==> src/rtl/mips16_pkg.sv <==
// Shared MIPS-16 definitions: datapath widths and ALU operation codes.
// No logic of its own; imported by the decoder and the execute stage.
// Not applicable: package only.
package mips16_pkg;

    localparam int DATA_W = 16;
    localparam int REG_AW = 3;

    // ALU operation codes as carried on ALUCtrl from decode
    typedef enum logic [2:0] {
        ALU_ADD = 3'b000,
        ALU_SUB = 3'b001,
        ALU_AND = 3'b010,
        ALU_OR  = 3'b011,
        ALU_XOR = 3'b100,
        ALU_NOR = 3'b101,
        ALU_SLT = 3'b110,
        ALU_SLL = 3'b111
    } alu_op_t;

endpackage

==> src/rtl/alu16.sv <==
// 16-bit ALU: add/sub (wrapping), logic ops, signed set-less-than, shift-left.
// Latency: purely combinational.
// Backpressure: none; output follows inputs within the cycle.
module alu16
    import mips16_pkg::*;
(
    input  logic [2:0]        op,
    input  logic [DATA_W-1:0] a,
    input  logic [DATA_W-1:0] b,
    output logic [DATA_W-1:0] y,
    output logic              zero
);

    // Operation select; SLT compares as two's complement, SLL uses b[3:0]
    always_comb begin
        y = '0;
        case (alu_op_t'(op))
            ALU_ADD: y = a + b;
            ALU_SUB: y = a - b;
            ALU_AND: y = a & b;
            ALU_OR:  y = a | b;
            ALU_XOR: y = a ^ b;
            ALU_NOR: y = ~(a | b);
            ALU_SLT: y = {{(DATA_W-1){1'b0}}, ($signed(a) < $signed(b))};
            ALU_SLL: y = a << b[3:0];
        endcase
    end

    // Zero flag on the final result
    always_comb begin
        zero = (y == '0);
    end

endmodule

==> src/rtl/ex_stage.sv <==
// Execute stage: operand forwarding, ALU, destination select, EX/MEM register.
// Latency: one cycle from ID/EX inputs to the _m outputs.
// Backpressure: stall_m holds EX/MEM; flush_x or !valid_x loads a bubble.
module ex_stage
    import mips16_pkg::*;
(
    input  logic              clk,
    input  logic              rst_n,
    input  logic [2:0]        ALUCtrl_x,
    input  logic              reg_dst_x,
    input  logic              mem_to_reg_x,
    input  logic              mem_write_x,
    input  logic              alu_src_x,
    input  logic              reg_write_x,
    input  logic              valid_x,
    input  logic [DATA_W-1:0] rdata1_x,
    input  logic [DATA_W-1:0] rdata2_x,
    input  logic [DATA_W-1:0] sign_ext_imm_x,
    input  logic [REG_AW-1:0] rs_x,
    input  logic [REG_AW-1:0] rt_x,
    input  logic [REG_AW-1:0] rd_x,
    input  logic              wb_reg_write,
    input  logic [REG_AW-1:0] wb_waddr,
    input  logic [DATA_W-1:0] wb_wdata,
    input  logic              stall_m,
    input  logic              flush_x,
    output logic [DATA_W-1:0] alu_result_m,
    output logic [DATA_W-1:0] store_data_m,
    output logic [REG_AW-1:0] waddr_m,
    output logic              mem_to_reg_m,
    output logic              mem_write_m,
    output logic              reg_write_m,
    output logic              valid_m,
    output logic              zero_m
);

    logic [DATA_W-1:0] opa;
    logic [DATA_W-1:0] fwd_rt;
    logic [DATA_W-1:0] opb;
    logic [DATA_W-1:0] alu_y;
    logic              alu_zero;
    logic [REG_AW-1:0] waddr;
    logic              exm_fwd_ok;

    // A load in EX/MEM has no data yet; the hazard unit bubbles load-use,
    // so only committed ALU results are offered as a forwarding source.
    assign exm_fwd_ok = valid_m && reg_write_m && !mem_to_reg_m;

    // Forward rs: EX/MEM beats MEM/WB; index 0 is never forwarded
    always_comb begin
        opa = rdata1_x;
        if (rs_x != '0) begin
            if (exm_fwd_ok && (waddr_m == rs_x)) begin
                opa = alu_result_m;
            end else if (wb_reg_write && (wb_waddr == rs_x)) begin
                opa = wb_wdata;
            end
        end
    end

    // Forward rt with the same priority; feeds both ALU B and store data
    always_comb begin
        fwd_rt = rdata2_x;
        if (rt_x != '0) begin
            if (exm_fwd_ok && (waddr_m == rt_x)) begin
                fwd_rt = alu_result_m;
            end else if (wb_reg_write && (wb_waddr == rt_x)) begin
                fwd_rt = wb_wdata;
            end
        end
    end

    // ALU B source and destination register select
    always_comb begin
        opb   = alu_src_x ? sign_ext_imm_x : fwd_rt;
        waddr = reg_dst_x ? rd_x : rt_x;
    end

    alu16 u_alu (
        .op   (ALUCtrl_x),
        .a    (opa),
        .b    (opb),
        .y    (alu_y),
        .zero (alu_zero)
    );

    // EX/MEM register: stall holds, flush/invalid loads a zeroed bubble
    always_ff @(posedge clk or negedge rst_n) begin
        if (!rst_n) begin
            alu_result_m <= '0;
            store_data_m <= '0;
            waddr_m      <= '0;
            mem_to_reg_m <= 1'b0;
            mem_write_m  <= 1'b0;
            reg_write_m  <= 1'b0;
            valid_m      <= 1'b0;
            zero_m       <= 1'b0;
        end else if (stall_m) begin
            alu_result_m <= alu_result_m;
            store_data_m <= store_data_m;
            waddr_m      <= waddr_m;
            mem_to_reg_m <= mem_to_reg_m;
            mem_write_m  <= mem_write_m;
            reg_write_m  <= reg_write_m;
            valid_m      <= valid_m;
            zero_m       <= zero_m;
        end else if (flush_x || !valid_x) begin
            alu_result_m <= '0;
            store_data_m <= '0;
            waddr_m      <= '0;
            mem_to_reg_m <= 1'b0;
            mem_write_m  <= 1'b0;
            reg_write_m  <= 1'b0;
            valid_m      <= 1'b0;
            zero_m       <= 1'b0;
        end else begin
            alu_result_m <= alu_y;
            store_data_m <= fwd_rt;
            waddr_m      <= waddr;
            mem_to_reg_m <= mem_to_reg_x;
            mem_write_m  <= mem_write_x;
            reg_write_m  <= reg_write_x;
            valid_m      <= 1'b1;
            zero_m       <= alu_zero;
        end
    end

endmodule

==> config.mk <==
export PLATFORM = asap7
export DESIGN_NAME = ex_stage
export DESIGN_NICKNAME = d
export VERILOG_FILES = /design/src/rtl/mips16_pkg.sv /design/src/rtl/alu16.sv /design/src/rtl/ex_stage.sv
export SDC_FILE = /design/constraint.sdc
export NUM_CORES = 1
export LEC_CHECK = 0
export BUFFER_PORTS_ARGS = -buffer_cell BUFx2_ASAP7_75t_R
export CELL_PAD_IN_SITES_DETAIL_PLACEMENT = 0
export CELL_PAD_IN_SITES_GLOBAL_PLACEMENT = 2
export CORE_ASPECT_RATIO = 0.6
export CORE_MARGIN = 0.5
export CORE_UTILIZATION = 40
export CORNER = TC
export DETAILED_ROUTE_END_ITERATION = 6
export PLACE_DENSITY_LB_ADDON = 0.25
export REMOVE_ABC_BUFFERS = 1
export SLEW_MARGIN = 30
export SYNTH_ARGS = -nofsm -noshare
export SYNTH_HDL_FRONTEND = slang
export SYNTH_HIERARCHICAL = 1
export SYNTH_MINIMUM_KEEP_SIZE = 0
export SYNTH_SLANG_ARGS = --single-unit
export TNS_END_PERCENT = 10
==> constraint.sdc <==
# times in ps, capacitances in fF
create_clock -name clk -period 2110 [get_ports clk]
set_clock_uncertainty 5 [all_clocks]
set_input_delay 105.5 -clock clk [delete_from_list [all_inputs] [get_ports clk]]
set_output_delay 105.5 -clock clk [all_outputs]
set_load 0.5 [all_outputs]
==> flow_summary_export.csv, run 1 <==
group,metric,value,unit
logic_synthesis,syn_inst,858,
setup_path,cp-end-kind,"flop",
setup_path,startpoint_type,"flop",
timing,hold_violations,0,
cells_and_area,final_area,113,sq um
timing,setup_viol,0,
pwr,p_leak,80.6,nW
logic_synthesis,synth_common_cells,"INVx1 (93), AO21x1 (61), AND2x2 (53)",
route,routedWlPerCell,2.96,um
floorplan,die_height,13.4,um
logic_synthesis,synth_area,103,sq um
clock_tree,clock_sinks,40,
logic_synthesis,synth_top_area_share,0.147,
clock_tree,root_buffer,"BUFx4",
route,vias,9422,
logic_synthesis,post-synth-top-count-cell,"INVx1",
setup_path,r2r_cells,16,
logic_synthesis,ys_warn_count,33,
cells_and_area,area_growth_syn_to_layout,9.53,%
logic_synthesis,yosys.area.top_type,"DFFASRHQNx1",
clock_tree,cts_buffers,5,
timing,finalCritPeriodShare,0.397,
clock_tree,cts_hold_buffers,0,
setup_path,reg2reg_from,"waddr_m[1]",
run,max_cap_viol_count,0,
pwr,powerDensity,934,nW/um^2
clock_tree,htree_levels,2,
timing,rsz0062_at_grt,"false",
placement,pre_cts_ws,1190,ps
floorplan,io_pins,130,
route,antenna_left,0,
cells_and_area,antenna_cells,0,
min_path,min_path_cells,2,
clock_tree,clk_latency,60,ps
logic_synthesis,ys_types,50,
placement,dp_hpwl,2500,um
global_routing,grt_start_max_net_pins,48,
floorplan,dieWidth,21.7,um
floorplan,dieArea,292,sq um
placement,place_area,111,sq um
floorplan,fp.coreArea,251,sq um
global_routing,groute.usage.overall,0.128,
cells_and_area,seq_area,15.2,sq um
route,drc,0,
logic_synthesis,ys_ff_latch,40,
placement,dp_cells,1053,
logic_synthesis,async_reset_ff_frac,1.00,
cells_and_area,multi_input_area,77.3,sq um
timing,fin_tns_setup,0,ps
timing,relSlewSlack,0.345,
cells_and_area,fillers,1315,
setup_path,crit_arrival,875,ps
min_path,min_to,"reg_write_m",
global_routing,grt_pass1_wl,4630,um
timing,slew_violations,0,
setup_path,r2r_setup_slack,1272,ps
logic_synthesis,synthFlopType,"DFFASRHQNx1",
route,vias_per_cell,8.86,
cells_and_area,final_cells,1063,
timing,timing.fmax,1.19,GHz
status,outcome,"completed",
floorplan,rows,45,
setup_path,r2r_end,"zero_m",
clock_tree,cts_buffer_depth,2,
placement,gp_congestion,0.595,
clock_tree,clk_pin_slew_worst_paths,27,ps
setup_path,crit_path_max_fanout,26,
timing,fin_ws,1272,ps
clock_tree,cts_tree,"done",
timing,post-route-min-period,838,ps
logic_synthesis,avgSynthCellArea,0.120,sq um
pwr,ir_worst_vdd,0.000302,V
logic_synthesis,synth_seq_area_share,0.147,
cells_and_area,fin_nets,1064,
floorplan,initial_core_util,0.411,
setup_path,crit_type,"flop to flop",
clock_tree,postCtsSetupBuffers,0,
global_routing,grt-ovfl-total,0,
global_routing,grt_pass1_vias,8111,
setup_path,cp.required,2147,ps
min_path,min-delay-start,"reg_write_x",
logic_synthesis,synthTopCellsByArea,"DFFASRHQNx1 (15%), AO22x1 (6.1%), AO21x1 (5.2%), XNOR2x2 (5.0%), OA211x2 (4.8%)",
placement,io_buffers,129,
route,drt_iter0_drc,241,
clock_tree,post_cts_resized,0,
min_path,hold_class,"input port to flop",
route,dr.pass1.iters,4,
cells_and_area,drive_above_1_share,0.424,
route,wirelength,3150,um
timing,tightest_slew,210,ps
==> logic make-up (layout without fill, tap and decap cells) <==
kind of cell,Yosys count,in the layout,synth area share
AOI/OAI and AO/OA,339,339,0.422
xor gates and xnor gates,55,55,0.0856
adders and majority gates,21,21,0.0282
buffers and inverters,169,245,0.102
DFF,40,40,0.147
other,1,40,0.000425
and+or+nand+nor,233,233,0.215
==> flip-flops by register name (all words and copies together), names as in the netlist <==
name          count
waddr_m           3
store_data_m     16
alu_result_m     16
mem_to_reg_m      1
zero_m            1
valid_m           1
mem_write_m       1
reg_write_m       1
==> worst max path at each step <==
stage / startpoint / end / slack, ps / cells after the start
after detailed placement: rt_x[1] / zero_m / 1190 / 19
after CTS: waddr_m[1] / zero_m / 1251 / 18
after floorplan: rt_x[1] / zero_m / 1298 / 18
after global routing: waddr_m[1] / zero_m / 1248 / 16
final: waddr_m[1] / zero_m / 1272 / 16
after global placement: rt_x[1] / zero_m / 1201 / 19
==> routing by layer <==
layer	track usage	wire (um)
M2	0.362	1440
M3	0.204	1240
M4	0.0460	421
M5	0.0149	54
M6	0	0
M7	0	0
==> worst max-delay path, cell delays in order (launching register included) <==
cell	delay [ps]
DFFASRHQNx1	77
XNOR2x2	76
OR4x1	55
OAI21x1	62
AO21x1	39
AO31x2	68
INVx2	70
AO22x1	49
OA21x2	34
AOI211x1	21
XNOR2x2	39
AOI221x1	22
AND5x2	46
AND5x1	44
AND4x1	32
AND4x2	34
AO22x1	24
==> power breakdown <==
group / internal, W / total [W] / switching (W)
logic: 0.0000338 / 0.0000733 / 0.0000394
registers: 0.0000161 / 0.0000170 / 0.000000953
clock network: 0.00000693 / 0.0000150 / 0.00000811
==> through the flow <==
step	power (W)	util	hold WS (ps)
2_1_floorplan	0.0000744	-	62.2
3_3_place_gp	0.0000896	0.443	63.2
4_1_cts	0.000104	0.448	55.2
6_report	0.000105	0.450	55.7
3_5_place_dp	0.0000895	0.445	63.5
5_1_grt	0.000109	0.450	53.9
==> layout by cell type, fill, tap and decap left out, types with 26 or more instances in the layout <==
cell           n
AO21x1        61
NAND2x1       44
NOR2x1        34
TIEHIx1       40
XNOR2x2       32
OA211x2       42
AND2x2        53
OA21x2        28
AO22x1        48
DFFASRHQNx1   40
OR2x2         26
BUFx2        130
AO32x1        41
AO221x1       31
INVx1         93
==> cell type report <==
class,instances,share of cell area
clock buffers,7,0.00698
clock inverters,1,0.000646
inverters,101,0.0403
multi-input cells,648,0.685
flip-flops and latches,40,0.134
well taps,90,0.0233
tie cells,40,0.0155
repair buffers,136,0.0934
Power figures use the tool's default switching activity.
==> run 2: changes to the inputs <==
- CORE_UTILIZATION: 40 -> 37
- clock period: 2110 -> 866 ps (I/O delays scaled with it)
==> run 2 against run 1 <==
Compared with the run above:
- hold slack worse by 48 ps
- register-to-register slack worse by 1200 ps
- utilization down 3.3 points
- clock power rose to 3.0 times the previous value
- sequential power up 150%
- count of clock-buffer cells in the layout unchanged
- routed wire length up 3.2%
- worst setup slack worse by 1200 ps
- non-clock buffer count up 7
- critical path type unchanged
- critical endpoint unchanged
- largest cell class unchanged
- largest power group unchanged
==> flow_summary_export.csv, run 2 (same netlist as run 1, synthesis figures left out) <==
group,metric,value,unit
clock_tree,htree_levels,2,
pwr,p_leak,81.9,nW
global_routing,grt_pass1_vias,8096,
cells_and_area,final_cell_mix,"BUFx2 (132), INVx1 (93), AO21x1 (61)",
route,antenna_left,0,
clock_tree,cts_hold_buffers,0,
cells_and_area,area_growth_syn_to_layout,10.5,%
setup_path,crit_arrival,808,ps
route,drc,0,
run,max_cap_viol_count,0,
setup_path,path_cells,"XOR2x2 -> AO21x1 -> NAND2x1 -> AO22x1 -> INVx1 -> NAND2x1 -> INVx1 -> FAx1 -> XNOR2x2 -> NAND3x1 -> OA211x2 -> AO32x1 -> AND4x1 -> AND5x2 -> AND5x1 -> AND4x1 -> AND4x2 -> AO22x1",
clock_tree,post_cts_resized,0,
setup_path,startpoint_type,"flop",
setup_path,cp-startpoint,"waddr_m[1]",
setup_path,endpoint,"zero_m",
floorplan,fp.coreArea,273,sq um
timing,tightest_slew,180,ps
setup_path,crit_type,"flop to flop",
placement,dp_hpwl,2610,um
setup_path,critPathMaxStageDelay,78,ps
setup_path,reg2reg_from,"waddr_m[1]",
placement,io_buffers,129,
timing,rsz0062_at_grt,"false",
setup_path,cp-end-kind,"flop",
cells_and_area,fin_nets,1071,
setup_path,critPathSlowestCell,"DFFASRHQNx1",
timing,fin_tns_setup,0,ps
status,outcome,"completed",
cells_and_area,reg.largest.list,"alu_result_m (16), store_data_m (16), waddr_m (3)",
route,wl_m3,1250,um
global_routing,grt_pass1_wl,4780,um
timing,timing.fmax,1.28,GHz
placement,place_area,112,sq um
timing,post-route-min-period,781,ps
global_routing,groute.usage.overall,0.123,
clock_tree,clk_latency,50,ps
placement,dp_cells,1062,
clock_tree,clock_sinks,40,
clock_tree,cts_tree,"done",
route,vias,9515,
clock_tree,cts_buffer_depth,2,
setup_path,cp.required,893,ps
cells_and_area,drive_above_1_share,0.428,
clock_tree,clk_pin_slew_worst_paths,18,ps
timing,finalCritPeriodShare,0.901,
timing,relSlewSlack,0.439,
global_routing,grt_start_max_net_pins,45,
floorplan,initial_core_util,0.378,
setup_path,r2r_end,"zero_m",
placement,gp_congestion,0.582,
route,dr.pass1.iters,4,
cells_and_area,fillers,1472,
setup_path,r2r_setup_slack,85,ps
floorplan,io_pins,130,
setup_path,r2r_cells,18,
pwr,ir_worst_vdd,0.000797,V
global_routing,grt-ovfl-total,0,
cells_and_area,layout_commonest_cell,"BUFx2",
timing,slew_violations,0,
route,wirelength,3250,um
route,wl_m2,1560,um
route,drt_iter0_drc,267,
clock_tree,root_buffer,"BUFx8",
timing,setup_viol,0,
cells_and_area,antenna_cells,0,
cells_and_area,final_area,114,sq um
floorplan,rows,47,
clock_tree,cts_buffers,5,
route,wl_m4,378,um
timing,hold_violations,0,
floorplan,die_height,13.9,um
floorplan,dieWidth,22.5,um
route,routedWlPerCell,3.03,um
min_path,hold_class,"input port to flop",
min_path,min_path_cells,2,
floorplan,dieArea,314,sq um
route,vias_per_cell,8.87,
pwr,powerDensity,2340,nW/um^2
clock_tree,postCtsSetupBuffers,0,
setup_path,crit_path_max_fanout,17,
cells_and_area,final_cells,1073,
==> run 2: cell count changes in the layout (fill, tap and decap cells not counted), sizes merged <==
cell / previous run / this run
INV: 102 / 101
BUF: 143 / 150
==> run 2: worst min path at each step <==
stage / slack [ps] / endpoint / startpoint
6_report: 7 / reg_write_m / reg_write_x
5_1_grt: 6 / mem_to_reg_m / mem_to_reg_x
4_1_cts: 6 / reg_write_m / reg_write_x
3_5_place_dp: 63 / reg_write_m / reg_write_x
3_3_place_gp: 62 / reg_write_m / reg_write_x
2_1_floorplan: 17 / alu_result_m[0] / rst_n
==> run 2: cell type report <==
class	instances	area (sq um)	area share
clock buffer	7	1.15	0.0101
inverter	101	4.55	0.0400
multi-input combinational	648	77.3	0.679
sequential	40	15.2	0.133
tap	94	2.74	0.0241
tie	40	1.75	0.0154
timing repair buffer	143	11.1	0.0977
==> run 2: routing by layer <==
metal	vias to the layer above	track usage	share of wire
M1	3369	-	-
M2	5319	0.363	0.48
M3	737	0.190	0.39
M4	90	0.0384	0.12
M5	0	0.0124	0.016
M6	0	0	0
M7	-	0	0
==> run 2: power by group <==
| group | internal [W] | leakage (nW) | total [W] | switching, W |
|---|---|---|---|---|
| Sequential | 0.0000394 | 5.97 | 0.0000418 | 0.00000237 |
| Combinational | 0.0000826 | 74.4 | 0.000179 | 0.0000961 |
| Clock | 0.0000257 | 1.57 | 0.0000457 | 0.0000200 |
==> run 2: per-stage QoR <==
step           hold slack, ps  total power [W]  utilization  worst slack, ps
2_1_floorplan            17.1         0.000181            -             83.0
3_3_place_gp             62.0         0.000220        0.409             90.2
3_5_place_dp             62.8         0.000219        0.411             94.3
4_1_cts                  6.23         0.000265        0.415             95.0
5_1_grt                  5.80         0.000277        0.417             61.8
6_report                 7.46         0.000266        0.417             85.4
==> run 2: worst max-delay path: cells and delay by family (launching register included) <==
family / cells / cell delay (ps)
AOI/OAI and AO/OA: 5 / 177
xor gates and xnor gates: 2 / 107
adders and majority gates: 1 / 44
buffers and inverters: 2 / 52
DFF: 1 / 78
and+or+nand+nor: 8 / 296
==> run 3: changes to the inputs <==
- CORE_ASPECT_RATIO: 0.6 -> unset
- CORE_UTILIZATION: 37 -> 35
==> run 3 against run 2 <==
Compared with the run above:
- clock power is 23% lower
- sequential share of layout area hardly changed
- cell count is 2.7% higher
==> flow_summary_export.csv, run 3 (same netlist as run 1, synthesis figures left out) <==
group,metric,value,unit
route,wirelength,3100,um
floorplan,initial_core_util,0.355,
pwr,powerDensity,2220,nW/um^2
clock_tree,post_cts_resized,0,
timing,relSlewSlack,0.368,
clock_tree,cts_buffer_depth,2,
timing,slew_violations,0,
cells_and_area,final_cell_mix,"BUFx2 (134), INVx1 (93), AO21x1 (61)",
global_routing,grt_pass1_wl,4610,um
floorplan,rows,63,
clock_tree,cts_tree,"done",
cells_and_area,area_growth_syn_to_layout,10.4,%
cells_and_area,reg.largest.list,"alu_result_m (16), store_data_m (16), waddr_m (3)",
timing,holdWs,6.05,ps
timing,fin_tns_setup,0,ps
clock_tree,cts_buffers,5,
route,dr.pass1.iters,4,
placement,io_buffers,129,
route,drt_iter0_drc,212,
floorplan,dieArea,330,sq um
clock_tree,clk_pin_slew_worst_paths,24,ps
global_routing,grt-ovfl-total,0,
pwr,p_leak,80.3,nW
clock_tree,clk_latency,57,ps
timing,timing.fmax,1.30,GHz
setup_path,crit_arrival,804,ps
timing,finalCritPeriodShare,0.889,
setup_path,cp-end-kind,"flop",
timing,setup_viol,0,
route,drc,0,
timing,post-route-min-period,770,ps
floorplan,die_height,18.2,um
clock_tree,htree_levels,2,
route,vias,9230,
setup_path,crit_type,"flop to flop",
timing,tightest_slew,202,ps
timing,hold_violations,0,
min_path,hold_class,"input port to asynchronous set/reset pin",
pwr,ir_worst_vdd,0.000473,V
cells_and_area,antenna_cells,0,
status,outcome,"completed",
clock_tree,clock_sinks,40,
setup_path,crit_path_max_fanout,17,
route,routedWlPerCell,2.82,um
cells_and_area,layout_commonest_cell,"BUFx2",
clock_tree,root_buffer,"BUFx4",
floorplan,io_pins,130,
placement,gp_congestion,0.608,
route,vias_per_cell,8.38,
cells_and_area,fin_nets,1067,
floorplan,fp.coreArea,290,sq um
global_routing,grt_start_max_net_pins,45,
cells_and_area,fillers,1569,
timing,rsz0062_at_grt,"false",
run,max_cap_viol_count,0,
pwr,total_power,0.000253,W
cells_and_area,fin_util,0.392,
placement,dp_hpwl,2440,um
setup_path,startpoint_type,"flop",
global_routing,groute.usage.overall,0.113,
setup_path,cp.required,901,ps
route,antenna_left,0,
global_routing,grt_pass1_vias,8330,
cells_and_area,drive_above_1_share,0.426,
floorplan,dieWidth,18.2,um
## run 3: cell type report
cell class | count | area [sq um] | area share
inverters | 101 | 4.55 | 0.0400
flip-flops and latches | 40 | 15.2 | 0.133
clock buffers | 8 | 0.831 | 0.00731
tie cells | 40 | 1.75 | 0.0154
repair buffers | 139 | 10.4 | 0.0916
multi-input cells | 648 | 77.3 | 0.680
well taps | 126 | 3.67 | 0.0323
## run 3: final timing paths
path | startpoint | end | slack, ps | cells after the start
max reg2reg | waddr_m[1] | zero_m | 96 | 18
max in group asynchronous | rst_n | alu_result_m[14] | 798 | 1
max | waddr_m[1] | zero_m | 96 | 18
min reg2reg | store_data_m[12] | store_data_m[12] | 63 | 2
min in group clk | mem_write_x | mem_write_m | 13 | 3
min | rst_n | waddr_m[2] | 6 | 1
## run 3: where the power goes
group | internal [W] | switching [W]
clock network | 0.0000166 | 0.0000185
registers | 0.0000392 | 0.00000234
logic | 0.0000818 | 0.0000945
## run 3: critical path, stage by stage (launching register included)
cell and delay, ps:
DFFASRHQNx1 78, XOR2x2 57, AO21x1 33, NAND2x1 52, AO22x1 62, INVx1 32, NAND2x1 31, INVx1 17
FAx1 42, XNOR2x2 50, NAND3x1 17, OA211x2 31, AO32x1 30, AND4x1 35, AND5x2 42, AND5x1 44
AND4x1 31, AND4x2 34, AO22x1 23
## run 3: metrics by stage
| stage | instances | setup slack, ps | area [sq um] |
|---|---|---|---|
| 6_report | 1102 | 96.2 | 114 |
| 5_1_grt | 1102 | 75.1 | 114 |
| 4_1_cts | 1102 | 104 | 114 |
| 3_5_place_dp | 1091 | 102 | 113 |
| 3_3_place_gp | 1088 | 103 | 112 |
| 2_1_floorplan | 829 | 83.0 | 98.8 |
## run 3: repair_timing
item,in CTS,in global routing
endpoints found under the setup margin,0,0
hold buffers,3,0
endpoints found under the hold margin,3,0
setup buffers,0,0
## run 3: layer usage
layer | share of wire | routed length [um] | GRT usage
M7 | 0 | 0 | 0
M5 | 0.021 | 66 | 0.0162
M3 | 0.51 | 1580 | 0.241
M6 | 0 | 0 | 0
M2 | 0.40 | 1250 | 0.268
M4 | 0.069 | 213 | 0.0192
